[config.mk]
export PLATFORM = asap7
export DESIGN_NAME = ldr_lamp_ctrl
export DESIGN_NICKNAME = d
export VERILOG_FILES = /design/src/rtl/ldr_lamp_ctrl.sv
export SDC_FILE = /design/constraint.sdc
export NUM_CORES = 1
export LEC_CHECK = 0
export BUFFER_PORTS_ARGS = -buffer_cell BUFx2_ASAP7_75t_R
export CAP_MARGIN = 20
export CORE_AREA = 1 1 9.7 9.9
export CORNER = BC
export DETAILED_ROUTE_END_ITERATION = 7
export DIE_AREA = 0 0 10.7 10.9
export PLACE_DENSITY = 0.89
export REMOVE_ABC_BUFFERS = 1
export SLEW_MARGIN = 20
export SYNTH_ARGS = -nofsm -noshare
export SYNTH_HDL_FRONTEND = slang
export SYNTH_SLANG_ARGS = --single-unit
[constraint.sdc]
# times in ps, capacitances in fF
create_clock -name clk -period 310 [get_ports clk]
set_input_delay 31 -clock clk [delete_from_list [all_inputs] [get_ports clk]]
set_output_delay 31 -clock clk [all_outputs]
set_load 5 [all_outputs]
[src/rtl/ldr_lamp_ctrl.sv]
// Street-lamp controller: 4-sample moving average of LDR readings feeding a hysteresis FSM.
// Build option: define LDR_SUNLIGHT_OVERRIDE_EN to let the upstream sunlight flag force "bright" at night.
module ldr_lamp_ctrl #(
   parameter int DARK_THRESHOLD  = 100,
   parameter int LIGHT_THRESHOLD = 200,
   parameter int HOLD_SAMPLES    = 3
) (
   input  logic       clk,
   input  logic       rst,
   input  logic       sample_valid,
   input  logic [7:0] ldr_data,
   input  logic       sunlight,
   output logic [7:0] avg_level,
   output logic       avg_valid,
   output logic       lamp_on,
   output logic       lamp_toggle,
   output logic [1:0] state
);

   typedef enum logic [1:0] {DAY = 2'd0, DUSK_PEND = 2'd1, NIGHT = 2'd2, DAWN_PEND = 2'd3} state_t;

   localparam logic [7:0] DARK_T  = 8'(DARK_THRESHOLD);
   localparam logic [7:0] LIGHT_T = 8'(LIGHT_THRESHOLD);
   localparam logic [3:0] HOLD_T  = 4'(HOLD_SAMPLES);
`ifdef LDR_SUNLIGHT_OVERRIDE_EN
   localparam logic SUN_OVERRIDE = 1'b1;
`else
   localparam logic SUN_OVERRIDE = 1'b0;
`endif

   logic [3:0][7:0] win;
   logic [9:0]      sum, sum_nxt;
   logic            empty;
   logic            sun_d;
   state_t          cur, cur_nxt;
   logic [3:0]      cnt, cnt_nxt, cnt_inc;
   logic            dark, bright;

   // First sample primes the whole window so the average starts unbiased.
   assign sum_nxt = empty ? {ldr_data, 2'b00}
                          : sum - {2'b00, win[3]} + {2'b00, ldr_data};

   always_ff @(posedge clk) begin
      if (rst) begin
         win       <= '0;
         sum       <= '0;
         empty     <= 1'b1;
         sun_d     <= 1'b0;
         avg_valid <= 1'b0;
      end else begin
         avg_valid <= sample_valid;
         if (sample_valid) begin
            win   <= empty ? {4{ldr_data}} : {win[2:0], ldr_data};
            sum   <= sum_nxt;
            empty <= 1'b0;
            sun_d <= sunlight;
         end
      end
   end

   assign avg_level = sum[9:2];

   assign dark    = avg_level < DARK_T;
   assign bright  = (avg_level > LIGHT_T) | (sun_d & SUN_OVERRIDE);
   assign cnt_inc = cnt + 4'd1;

   always_comb begin
      cur_nxt = cur;
      cnt_nxt = cnt;
      if (avg_valid) begin
         case (cur)
            DAY: begin
               if (dark) begin
                  cnt_nxt = 4'd1;
                  cur_nxt = (HOLD_T == 4'd1) ? NIGHT : DUSK_PEND;
               end else cnt_nxt = 4'd0;
            end
            DUSK_PEND: begin
               if (dark) begin
                  cnt_nxt = cnt_inc;
                  if (cnt_inc == HOLD_T) cur_nxt = NIGHT;
               end else begin
                  cur_nxt = DAY;
                  cnt_nxt = 4'd0;
               end
            end
            NIGHT: begin
               if (bright) begin
                  cnt_nxt = 4'd1;
                  cur_nxt = (HOLD_T == 4'd1) ? DAY : DAWN_PEND;
               end else cnt_nxt = 4'd0;
            end
            default: begin
               if (bright) begin
                  cnt_nxt = cnt_inc;
                  if (cnt_inc == HOLD_T) cur_nxt = DAY;
               end else begin
                  cur_nxt = NIGHT;
                  cnt_nxt = 4'd0;
               end
            end
         endcase
      end
   end

   // Lamp is lit in NIGHT and DAWN_PEND, i.e. whenever state bit 1 is set.
   always_ff @(posedge clk) begin
      if (rst) begin
         cur         <= DAY;
         cnt         <= 4'd0;
         lamp_toggle <= 1'b0;
      end else begin
         cur         <= cur_nxt;
         cnt         <= cnt_nxt;
         lamp_toggle <= cur_nxt[1] ^ cur[1];
      end
   end

   assign lamp_on = cur[1];
   assign state   = cur;

endmodule

## Word level (Yosys, flattened, before mapping)

Cells that the tools add are included.

| storage, ports and cells | value |
|---|---|
| bits in registers | 51 |
| bits of input ports | 12 |
| output and inout port bits | 13 |
| logic and storage cells | 41 |

| operators by class | value |
|---|---|
| add/sub/neg operators | 3 |
| $lt $le $gt $ge | 2 |
| equality and inequality tests | 7 |
| muxes and demuxes | 15 |
| bitwise gates (word level) | 1 |
| reduce and logical (&&, ||, !) cells | 2 |

Operators by type and width:

| operator | count |
|---|---|
| 32-bit two-way mux | 1 |
| 2-bit two-way mux | 7 |
| 4-bit one-hot mux with 3 select lines | 1 |
| 10-bit by 8-bit adder with 10-bit output | 1 |
| 10-bit two-way mux | 1 |
| 10-bit by 8-bit subtractor with 10-bit output | 1 |
| 8-bit > comparator (second input constant) | 1 |
| 8-bit by 7-bit < comparator with 1-bit output (second input constant) | 1 |
| 4-bit two-way mux | 2 |
| 2-bit one-hot mux with 3 select lines | 1 |
| 5-bit by 1-bit inequality test with 1-bit output (second input constant) | 1 |
| 5-bit AND reduction | 1 |
| 4-bit by 1-bit adder with 4-bit output (second input constant) | 1 |
| 4-bit by 2-bit equality test with 1-bit output (second input constant) | 1 |
| 2-bit inequality test (second input constant) | 2 |
| 3-bit inequality test (second input constant) | 1 |
| 2-bit by 1-bit equality test with 1-bit output (second input constant) | 1 |
| 2-bit equality test (second input constant) | 1 |
| 2-bit logical NOT | 1 |
| 1-bit two-way mux | 2 |
| 1-bit bitwise XOR | 1 |

## Depth between registers and ports, before layout

Gate-level depths: netlist of run 1.

| logic depth | value |
|---|---|
| depth after elaboration | 7 |
| mapped depth | 9 |
| gate-level depth less buffers | 9 |

## Worst setup path after synthesis of run 1

OpenSTA, ideal clock, no wires.

| timing path | value |
|---|---|
| kind | register to register |
| start | reg win[25] in the netlist's numbering |
| end | reg sum[8] |
| library setup time | 12.9 ps |
| arrival | 260.8 ps |
| required time | 297.1 ps |
| slack | 36.3 ps |
| cell stages (with the launch flop) | 10 |
| path buffers | 0 |
| period minus slack after synthesis | 273.7 ps |
| path through | DFFHQNx1 INVx1 FAx1 FAx1 INVx1 MAJx2 AO21x1 AO32x1 XNOR2x2 AOI221x1 |

| between the ends | value |
|---|---|
| longest elaborated chain between the ends | 3 |

RTL lines:

| element | line | RTL |
|---|---|---|
| start, declared | 31 | `logic [3:0][7:0] win;` |
| start signal, assigned | 53 | `win <= empty ? {4{ldr_data}} : {win[2:0], ldr_data};` |
| 10-bit by 8-bit subtractor with 10-bit output | 41 | `: sum - {2'b00, win[3]} + {2'b00, ldr_data};` |
| 10-bit by 8-bit adder with 10-bit output | 41 |  |
| 10-bit two-way mux | 40 | `assign sum_nxt = empty ? {ldr_data, 2'b00}` |
| end signal, assigned | 54 | `sum <= sum_nxt;` |
| end, declared | 32 | `logic [9:0] sum, sum_nxt;` |

No other way between the ends.
A chain may end at the register's enable or synchronous reset.

## Final worst setup path of run 1

Ends and elaborated chain as after synthesis.

==> results by stage, run 1 <==
Worst setup path:
- The worst reg-to-reg setup slack is 12 ps.
- In this run the worst setup path begins at win[25].
- The endpoint identified for the worst register-to-register timing path is sum[8].
- The endpoint of the most critical setup path is sum[8].
- The worst setup path is captured at a flop.
- The data arrival at the endpoint of the critical path is 329 ps.
- Along the worst path, the maximum fanout reaches 5.
- The launching element type of the critical path is a flop.
- The worst register-to-register path has a depth of 9.
- The startpoint of the most critical register-to-register path is win[25].
- Data on the critical path is required at its endpoint by 342 ps.
- The worst setup path is of the flop to flop kind.

Synth:
- Of the total synthesized cell area, the portion taken by full adders, half adders and majority gates is 0.0491.
- Of the total synthesized cell area, the portion taken by XOR and XNOR cells is 0.0661.
- The dominant synthesized flop cell is DFFHQNx1.
- The dominant combinational cell family by area after synthesis is compound AO/OA/AOI/OAI gates.
- The share of the synthesized area in compound gates (AO/OA/AOI/OAI) is 0.308.
- In this run, synthesis produced a sequential element count of 51.
- The average instance in the mapped netlist occupies 0.131 um^2.
- Of all flip-flops after synthesis, the portion carrying an async set or reset was 0.
- Of the synthesized area, sequential elements account for 0.339.
- Counting every instance in the synthesized netlist gives 336.
- The synthesized-area fraction occupied by and/or/nand/nor cells is 0.145.
- The number of warnings printed during yosys synthesis is 1.
- The combined area of all synthesized cells is 43.9 um^2.
- The post-synthesis cell type count is 33.

STA:
- The total count of max-transition violations in the final report came to 0.
- Setup repair after global routing left no endpoint under its margin.
- Headroom to the max-slew limit came out at 0.632.
- The clock arrives with 4.60 ps of skew.
- Setup violations remaining at the end of the flow were counted as 0.
- The achievable frequency is 3.36 GHz.
- The number of hold violations in the final report is 0.
- The time the final worst path needs with I/O delays and setup is 298 ps.
- In the post-route analysis, the smallest setup slack over all paths is 12.3 ps.
- Of the available clock period, the critical path in the final layout requires 0.960.
- For the pin with the worst max-slew slack, the measured transition is 118 ps.
- The final-layout setup total negative slack is 0 ps.

Die:
- The floorplan has 32 rows.
- The starting density of the core is 0.588.
- The horizontal extent of the die is 10.7 um.
- During I/O placement, the number of pins put on the boundary was 25.
- The die covers 117 um^2.
- The y dimension of the die is 10.9 um.
- The area of the core region is 74.6 um^2.

Worst hold path:
- The min-delay analysis places its worst path in the category input pin to flop.
- Along the worst hold path, the cell count comes to 2.

Route:
- The routed wire length per instance is 1.77 um.
- After the first detailed-routing iteration, the DRC count stood at 51.
- Detailed routing inserted a total of 2968 vias.
- The total DRC errors in the routed layout is 0.
- The via count normalized by instance count is 7.26.
- In this run the remaining antenna-violating nets after routing total 0.
- Summed over all layers, the routed wires come to 722 um.
- For this run, the detailed router's first-pass iteration total came to 3.

Place:
- After legalization and detailed placement, the total HPWL measured 524 um.
- In this run the tool buffered the top-level ports with 23 buffer cells.
- Routability-driven placement finished with a final weighted congestion of 0.545.
- In this run, placement finished with an instance count of 401.
- Timing analysis after detailed placement gives a worst setup slack of 11.9 ps.

Status:
- The run finished with clean final reports.

Pwr:
- For this design the static power due to leakage is 26.8 nW.
- The power per cell area is 14900 nW/um^2.
- The worst-case IR drop observed on VDD is 3.78 mV.

Global routing:
- The maximum number of pins on one net before global-route repair is 31.
- The number of global-route vias before repair was 2858.
- The global-route wire length before repair is 1.20 mm.
- The all-layer global routing usage is 0.0783.
- The remaining global-route overflow is 0.

CTS:
- After clock tree synthesis, the repair step resized 0 gates.
- The clock drives 51 sinks.
- The number of buffers created by CTS is 5.
- The tree is rooted in a BUFx2.
- The deepest level of the CTS H-tree is 2.
- In this run the deepest clock path goes through 2 buffers.
- The clock latency at the later pin of the worst-skew pair is 44 ps.
- Buffers inserted to repair hold after CTS numbered 0.
- After clock tree synthesis, the clock-pin slew on the worst setup and hold paths is 33 ps.
- The number of buffers added for setup after CTS is 0.
- The clock tree from TritonCTS is built.

Finish:
- Once layout is complete, the cells apart from fillers number 409.
- At the end of the flow the core is filled with cells to 0.625.
- The number of antenna diodes in the final layout is 0.
- The share of post-route cells with drive strength above 1 is 0.368.
- From synthesis to final layout, the design area changed by 6.27%.
- The library cell used most frequently in the layout, excluding fill and tap cells, is DFFHQNx1.
- In the layout the commonest cells are DFFHQNx1, INVx1, OA211x2.
- The net total in the final layout is 364.

Job:
- The tool flagged a number of max-cap violations equal to 0.
-- routing by layer --
| layer | up-vias | part of all wire | GRT usage | routed length (um) |
|---|---|---|---|---|
| M1 | 1149 | - | - | - |
| M2 | 1655 | 0.39 | 0.172 | 278 |
| M3 | 145 | 0.50 | 0.162 | 363 |
| M4 | 19 | 0.086 | 0.0234 | 62 |
| M5 | 0 | 0.025 | 0.0223 | 18 |
| M6 | 0 | 0 | 0 | 0 |
| M7 | - | 0 | 0 | 0 |
-- layout make-up --
cell class                 count  area (um^2)
clock buffer                   8        0.744
fill                         350         28.0
inverter                      39         1.71
multi-input combinational    215         25.0
sequential                    51         14.9
tap                           64         1.87
timing repair buffer          32         2.52
-- cell families after synthesis --
kind of cell | count (synthesis)
xor+xnor | 18
compound gates | 114
buf+inv | 70
fa+ha+maj | 12
flops | 51
simple gates | 71
-- sequential cells by signal, summed over array words and instances, names as in the netlist --
signal,cells
avg_valid,1
sum,10
cnt,4
state,2
win,32
lamp_toggle,1
empty,1
-- worst min path at each step --
stage / start / to / slack [ps]
after floorplan: rst / win[15] / 27
after global placement: win[19] / win[19] / 41
after detailed placement: win[18] / win[18] / 40
after CTS: ldr_data[7] / win[7] / 9
after global routing: ldr_data[7] / win[7] / 7
final: ldr_data[2] / win[2] / 9
-- where the power goes --
| group | switching, mW | internal [mW] | total (mW) |
|---|---|---|---|
| registers | 0.0213 | 0.269 | 0.290 |
| clock network | 0.0799 | 0.0521 | 0.132 |
| logic | 0.124 | 0.148 | 0.272 |
| total | 0.226 | 0.469 | 0.695 |
-- worst max-delay path: stages (launching register included) --
cell and delay (ps):
DFFHQNx1 45, INVx1 13, FAx1 76, FAx1 41, INVx1 13, MAJx2 25
AO21x1 21, AO32x1 23, XNOR2x2 19, AOI221x1 10
-- cells in the mapped netlist, types with 8 or more instances --
| master | count | area [um^2] |
|---|---|---|
| AOI21x1 | 15 | 1.75 |
| NAND2x1 | 27 | 2.36 |
| OA21x2 | 8 | 0.816 |
| OA211x2 | 38 | 4.43 |
| FAx1 | 8 | 1.63 |
| INVx1 | 39 | 1.71 |
| AOI211x1 | 11 | 1.92 |
| NOR2x1 | 11 | 0.962 |
| BUFx2 | 29 | 2.11 |
| XOR2x2 | 9 | 1.44 |
| XNOR2x2 | 8 | 1.28 |
| AND3x1 | 11 | 0.962 |
| AND2x2 | 11 | 0.962 |
| AO21x1 | 24 | 2.10 |
| DFFHQNx1 | 51 | 14.9 |
-- stage by stage --
| stage | power [mW] | cell area, um^2 | hold slack, ps |
|---|---|---|---|
| finish | 0.695 | 46.7 | 9.05 |
| detailed placement | 0.570 | 45.9 | 40.0 |
| CTS | 0.693 | 46.7 | 8.74 |
| global placement | 0.567 | 45.9 | 40.6 |
| floorplan | 0.533 | 41.5 | 26.8 |
| global route | 0.713 | 46.7 | 7.16 |
No activity file was read; power rests on OpenSTA's default activity.
==> run 2: changes to the inputs <==
--- a/config.mk
+++ b/config.mk
@@ -11,6 +11,7 @@
 export CORNER = BC
 export DETAILED_ROUTE_END_ITERATION = 7
 export DIE_AREA = 0 0 10.7 10.9
+export MAX_ROUTING_LAYER = M5
 export PLACE_DENSITY = 0.89
 export REMOVE_ABC_BUFFERS = 1
 export SLEW_MARGIN = 20
==> run 2 against run 1 <==
Effect of this change: first-iteration DRC count rose by 92%; routed wire length grew 1.5%; sequential power about the same; final area barely moved; final cell count fell by 0.24%; global-route usage rose by 2.6 points; non-clock buffer count stayed put; critical path depth stayed put; critical path type unchanged.
==> results by stage, run 2 (same netlist as run 1, synthesis figures left out) <==
Status:
- The flow ran to the end, and the final reports show no timing, DRC or antenna violations.

CTS:
- The number of buffers on the longest clock path is 2 (unchanged).
- TritonCTS built the clock tree.
- The clock-pin slew on the worst setup and hold paths is 32 ps (about the same).
- The post-CTS resize count is 0 (unchanged).
- The count of hold buffers inserted by post-cts repair was 0 (unchanged).
- The number of buffers created by CTS was 5 (unchanged).
- The tree is rooted in a BUFx2.
- The deepest level of the CTS H-tree is 2 (unchanged).
- The clock latency at the later pin of the worst-skew pair is 42 ps (about the same).
- The number of buffers added for setup after CTS came to 0 (unchanged).
- The number of sinks on the clock net is 51 (unchanged).

Finish:
- The number of flip-flops under the largest register name is 32 (unchanged).
- The net total in the final layout is 364 (unchanged).
- win holds more flip-flops than any other register.
- The share of post-route cells with drive strength above 1 is 0.366 (-0.00184).
- The top cell types in the final layout, fill and taps aside, are DFFHQNx1, INVx1, OA211x2.
- The library cell used most frequently in the layout, excluding fill and tap cells, is DFFHQNx1.
- The largest registers in the layout are win: 32 flops, sum: 10 flops, cnt: 4 flops.
- The total inserted antenna cells is 0 (unchanged).
- The number of inserted filler cells in the final layout is 383 (+9.4%).
- The layout-stage area growth over the synthesis result came to 6.21% (about the same).

STA:
- The time the final worst path needs with I/O delays and setup is 295 ps (-2.54 ps).
- The number of hold violations in the final report is 0 (unchanged).
- The setup skew after layout is 4.33 ps (-0.275 ps).
- The slew of the pin with the lowest slew margin is 118 ps (+0.636 ps).
- The total count of max-transition violations in the final report is 0 (unchanged).
- The max-slew headroom at the worst pin is 0.630 (-0.00199).
- The final-layout setup total negative slack is 0 ps (unchanged).
- Setup repair after global routing left no endpoint under its margin.
- The number of endpoints failing setup at the final stage is 0 (unchanged).
- The share of the cycle needed by the critical path after routing came to 0.952 (-0.00819).
- The achievable frequency is 3.39 GHz (+0.86%).
- The final worst slack is 14.8 ps (+2.54 ps).
- The minimum hold slack is 9.79 ps (+0.741 ps).

Worst setup path:
- The capturing point of the worst reg2reg path is sum[8].
- The type of element capturing the critical path is a flop.
- The top fanout value on the critical path is 5 (unchanged).
- The logic depth of the worst register-to-register path is 9 (unchanged).
- The worst reg-to-reg setup slack was 15 ps (+3 ps).
- The startpoint of the most critical register-to-register path is win[25].
- The required time of the worst setup path is 343 ps (about the same).
- STA classifies the critical path startpoint as a flop.
- The endpoint of the most critical setup path is sum[8].
- In this run the worst setup path begins at win[25].
- The critical path is of the flop to flop type.
- The data arrival at the endpoint of the critical path is 328 ps (about the same).

Place:
- The HPWL after detailed placement is 526 um (+0.44%).
- The weighted congestion at the end of routability-driven global placement is 0.602 (+10%).
- The quantity of I/O buffers inserted on ports is 23 (unchanged).
- The worst setup timing slack at the placement stage is 13.5 ps (+1.63 ps).

Route:
- The initial DRC count is 98 (+92%).
- The total DRC errors in the routed layout came to 0 (unchanged).
- The routed wire length is 733 um (+1.5%).
- The routed wire length per instance is 1.80 um (+1.8%).
- The via count normalized by instance count was 7.04 (-2.9%).
- The number of search-and-repair iterations in the first detailed-routing pass was 4 (+1).
- The count of nets left with antenna violations after detail routing is 0 (unchanged).
- The overall via count from detail_route is 2874 (-3.2%).

Pwr:
- The reported leakage power is 26.8 nW (unchanged).
- The post-layout total power is 0.693 mW (-0.29%).
- The power per cell area came to 14900 nW/um^2 (-0.23%).
- The worst voltage drop across the vdd grid was 4.62 mV (+22%).

Die:
- The horizontal extent of the die was 10.7 um (unchanged).
- The number of top-level pins is 25 (unchanged).
- The starting density of the core came to 0.588 (unchanged).
- The area of the core region is 74.6 um^2 (unchanged).
- The overall die area came to 117 um^2 (unchanged).
- The total number of placement rows came to 32 (unchanged).
- The y dimension of the die is 10.9 um (unchanged).

Job:
- The number of maximum-capacitance constraint violations is 0 (unchanged).

Global routing:
- The maximum number of pins on one net before global-route repair was 31 (unchanged).
- The global-route wire length before repair is 1.23 mm (+2.7%).
- The remaining global-route overflow was 0 (unchanged).
- The all-layer global routing usage was 0.104 (+0.0260).
- The number of global-route vias before repair is 2856 (-0.070%).

Worst hold path:
- The path class of the tightest hold or removal check is input pin to flop.
## run 2: cell count changes in the layout (fill, tap and decap cells not counted)
cell    change
BUFx2       -2
BUFx4f      +1
## run 2: cell type report
class                           instances  area (um^2)  share of cell area
Multi-Input combinational cell        215         25.0               0.535
Sequential cell                        51         14.9               0.319
Timing Repair Buffer                   32         2.52              0.0541
Tap cell                               64         1.87              0.0400
Inverter                               39         1.71              0.0366
Clock buffer                            7        0.714              0.0153
## run 2: how the worst min path moves through the flow
stage / start / endpoint / slack [ps] / cells past startpoint
after floorplan: rst / win[15] / 27 / 1
after global placement: win[19] / win[19] / 41 / 1
after detailed placement: win[15] / win[15] / 41 / 1
after CTS: ldr_data[1] / win[1] / 10 / 2
after global routing: ldr_data[1] / win[1] / 8 / 2
final: ldr_data[7] / win[7] / 10 / 2
## run 2: worst max-delay path: stages (launching register included)
cell and delay (ps):
DFFHQNx1 45, INVx1 13, FAx1 75, FAx1 41
INVx1 13, MAJx2 25, AO21x1 21, AO32x1 22
XNOR2x2 19, AOI221x1 11
## run 2: routing by layer
layer  share of wire  wire (um)  global-route usage
M6                 0          0                   -
M2              0.40        291               0.180
M7                 0          0                   -
M3              0.51        372               0.169
M4             0.072         53              0.0188
M5             0.020         15              0.0184
## run 2: power by group
| part | internal (mW) | switching, mW |
|---|---|---|
| logic | 0.148 | 0.125 |
| registers | 0.269 | 0.0213 |
| clock network | 0.0517 | 0.0773 |
## run 2: per-stage QoR
step	instances	utilization	area, um^2
2_1_floorplan	305	-	41.5
3_3_place_gp	401	0.615	45.9
3_5_place_dp	401	0.615	45.9
4_1_cts	408	0.625	46.6
5_1_grt	408	0.625	46.6
6_report	408	0.625	46.6
==> run 3: changes to the inputs <==
--- a/config.mk
+++ b/config.mk
@@ -7,12 +7,12 @@
 export LEC_CHECK = 0
 export BUFFER_PORTS_ARGS = -buffer_cell BUFx2_ASAP7_75t_R
 export CAP_MARGIN = 20
-export CORE_AREA = 1 1 9.7 9.9
+export CORE_AREA = 1 1 10.1 10.3
 export CORNER = BC
 export DETAILED_ROUTE_END_ITERATION = 7
-export DIE_AREA = 0 0 10.7 10.9
+export DIE_AREA = 0 0 11.1 11.3
 export MAX_ROUTING_LAYER = M5
-export PLACE_DENSITY = 0.89
+export PLACE_DENSITY = 0.86
 export REMOVE_ABC_BUFFERS = 1
 export SLEW_MARGIN = 20
 export SYNTH_ARGS = -nofsm -noshare
==> constraint.sdc (replaced) <==
# times in ps, capacitances in fF
create_clock -name clk -period 260 [get_ports clk]
set_input_delay 26 -clock clk [delete_from_list [all_inputs] [get_ports clk]]
set_output_delay 26 -clock clk [all_outputs]
set_load 5 [all_outputs]
==> run 3 against run 2 <==
Effect of this change: critical path depth did not move; total power rose by 19%; worst hold slack got worse by 5.1 ps; first-iteration DRC count fell by 31%; maximum frequency rose by 17%; combinational power rose by 30%.
==> results by stage, run 3 (same netlist as run 1, synthesis figures left out) <==
Worst setup path:
- The highest-delay cell along the critical path is FAx1.
- By startpoint and endpoint, the worst setup path is classified as flop to flop.
- The critical path goes through INVx1, FAx1, BUFx3, AO22x1, AO32x1, AO21x2, AO221x1, XOR2x1, AO22x2.
- The logic depth of the worst register-to-register path is 9 (unchanged).
- STA classifies the critical path endpoint as a flop.
- The worst setup path is launched from a flop.
- The largest incremental delay on the critical path is 49 ps (-27 ps).
- The required time of the worst setup path was 302 ps (-41 ps).
- The top fanout value on the critical path was 4 (-1).
- Broken down by cell family, the worst path's largest delay share belongs to compound AO/OA/AOI/OAI gates.
- The number of cells on the critical path is 9 (unchanged).
- The data arrival at the endpoint of the critical path is 295 ps (-33 ps).
- The buffering stage count on the worst path with inverters included is 2 (unchanged).

Global routing:
- The maximum number of pins on one net before global-route repair is 33 (+6.5%).
- The remaining global-route overflow was 0 (unchanged).
- The global-route wire length before repair came to 1.25 mm (+1.3%).
- The number of global-route vias before repair is 2886 (+1.1%).
- The all-layer global routing usage came to 0.0971 (-0.00721).

STA:
- The share of the cycle needed by the critical path after routing is 0.972 (+0.0195).
- The total count of max-transition violations in the final report is 0 (unchanged).
- The number of endpoints failing setup at the final stage is 0 (unchanged).
- The minimum hold slack is 4.74 ps (-5.05 ps).
- The time the final worst path needs with I/O delays and setup is 253 ps (-42.5 ps).
- The setup skew after layout is 3.84 ps (-0.493 ps).
- Setup repair after global routing left no endpoint under its margin.
- The final-layout setup total negative slack is 0 ps (unchanged).
- The achievable frequency is 3.96 GHz (+17%).
- The final worst slack is 7.38 ps (-7.46 ps).
- The slew of the pin with the lowest slew margin was 121 ps (+2.30 ps).
- The max-slew headroom at the worst pin was 0.623 (-0.00719).
- The number of hold violations in the final report was 0 (unchanged).

Pwr:
- The worst voltage drop across the vdd grid is 4.46 mV (-3.5%).
- The power per cell area came to 17000 nW/um^2 (+15%).
- The reported leakage power is 28.2 nW (+5.3%).

CTS:
- The count of hold buffers inserted by post-cts repair is 0 (unchanged).
- The cell chosen for the clock root is BUFx2.
- The clock latency at the later pin of the worst-skew pair is 42 ps (about the same).
- The number of buffers created by CTS came to 5 (unchanged).
- The number of buffers on the longest clock path is 2 (unchanged).
- The clock-pin slew on the worst setup and hold paths was 33 ps (about the same).
- The deepest level of the CTS H-tree came to 2 (unchanged).
- The number of sinks on the clock net came to 51 (unchanged).
- TritonCTS built the clock tree.

Route:
- The routed wire length is 712 um (-2.9%).
- The total DRC errors in the routed layout was 0 (unchanged).
- The post-route M2 wirelength is 300 um (+3.1%).
- The wire length on M4 is 44 um (-17%).
- The overall via count from detail_route is 2972 (+3.4%).
- The length of routed M3 wiring is 356 um (-4.3%).
- The number of search-and-repair iterations in the first detailed-routing pass was 4 (unchanged).
- The routed wire length per instance is 1.64 um (-8.5%).
- The initial DRC count came to 68 (-31%).
- The via count normalized by instance count is 6.86 (-2.6%).
- The count of nets left with antenna violations after detail routing was 0 (unchanged).

Die:
- The horizontal extent of the die is 11.1 um (+3.7%).
- The number of top-level pins is 25 (unchanged).
- The area of the core region is 83.3 um^2 (+12%).
- The total number of placement rows is 34 (+6.3%).
- The overall die area is 125 um^2 (+7.5%).
- The y dimension of the die is 11.3 um (+3.7%).
- The starting density of the core is 0.527 (-0.0610).

Finish:
- The share of post-route cells with drive strength above 1 was 0.408 (+0.0419).
- In the layout the commonest cells are DFFHQNx1, INVx1, OA211x2.
- The total inserted antenna cells is 0 (unchanged).
- The net total in the final layout is 385 (+5.8%).
- The final cell area excluding filler cells is 48.4 um^2 (+3.8%).
- The final core utilization is 0.581 (-0.0434).
- The largest registers in the layout are win: 32 flops, sum: 10 flops, cnt: 4 flops.
- The number of flip-flops under the largest register name is 32 (unchanged).
- The register with the most flip-flops is win.
- The area growth from synthesis to layout is 10.3%.
- Leaving out fill and tap cells, the most frequent cell in the layout is DFFHQNx1.

Place:
- The worst setup timing slack at the placement stage is -20.9 ps (-34.4 ps).
- The weighted congestion at the end of routability-driven global placement is 0.577 (-4.1%).
- The HPWL after detailed placement is 511 um (-2.9%).
- The quantity of I/O buffers inserted on ports came to 23 (unchanged).
- The cell area after placement is 47.0 um^2 (+2.3%).

Job:
- The number of maximum-capacitance constraint violations came to 0 (unchanged).

Status:
- The flow ran to the end, and the final reports show no timing, DRC or antenna violations.

Worst hold path:
- The path class of the tightest hold or removal check is input pin to flop.
- The cell depth of the worst hold path came to 2 (unchanged).
==> run 3: cell count changes in the layout (fill, tap and decap cells not counted), sizes merged <==
cell	change
BUF	+20
INV	+1
==> run 3: layout make-up <==
cell class	count	area (um^2)
clock buffers	6	0.437
clock inverters	1	0.0729
fillers	404	34.9
inverters	39	1.72
multi-input cells	215	25.0
flip-flops and latches	51	14.9
well taps	68	1.98
repair buffers	53	4.36
==> run 3: what timing repair did <==
| action | 4_1_cts | 5_1_grt |
|---|---|---|
| setup endpoints to repair | 7 | 4 |
| gates resized for setup | 0 | 2 |
| setup buffers | 6 | 4 |
| pin swaps | 2 | 4 |
==> run 3: routing by layer <==
layer  vias up  global-route usage  share of wire
M4          16              0.0168          0.062
M7           -                   -              0
M1        1191                   -              -
M5           0              0.0147          0.014
M2        1641               0.177           0.42
M6           0                   -              0
M3         124               0.152           0.50
==> run 3: worst paths after layout <==
| path | startpoint | end | slack (ps) |
|---|---|---|---|
| hold reg to reg | win[23] | win[23] | 42 |
| setup reg to reg | win[27] | sum[7] | 7 |
| setup / recovery | win[27] | sum[7] | 7 |
| hold / removal | ldr_data[6] | win[6] | 5 |
==> run 3: stage by stage <==
stage | power (mW) | cells
after global routing | 0.849 | 433
after global placement | 0.688 | 416
after floorplan | 0.635 | 305
after detailed placement | 0.692 | 416
after CTS | 0.818 | 429
final | 0.824 | 433
==> run 3: worst reg2reg max path: cells and delay by family, from the launching register on <==
family,cells,stage delay [ps]
fa+ha+maj,1,49
flops,1,46
buf+inv,2,34
xor+xnor,1,19
compound gates,5,106
==> run 3: power breakdown <==
| group | internal [mW] | total, mW | leakage, nW | switching, mW |
|---|---|---|---|---|
| combinational | 0.199 | 0.355 | 19.7 | 0.155 |
| sequential | 0.321 | 0.343 | 8.19 | 0.0222 |
| clock | 0.0335 | 0.127 | 0.310 | 0.0932 |
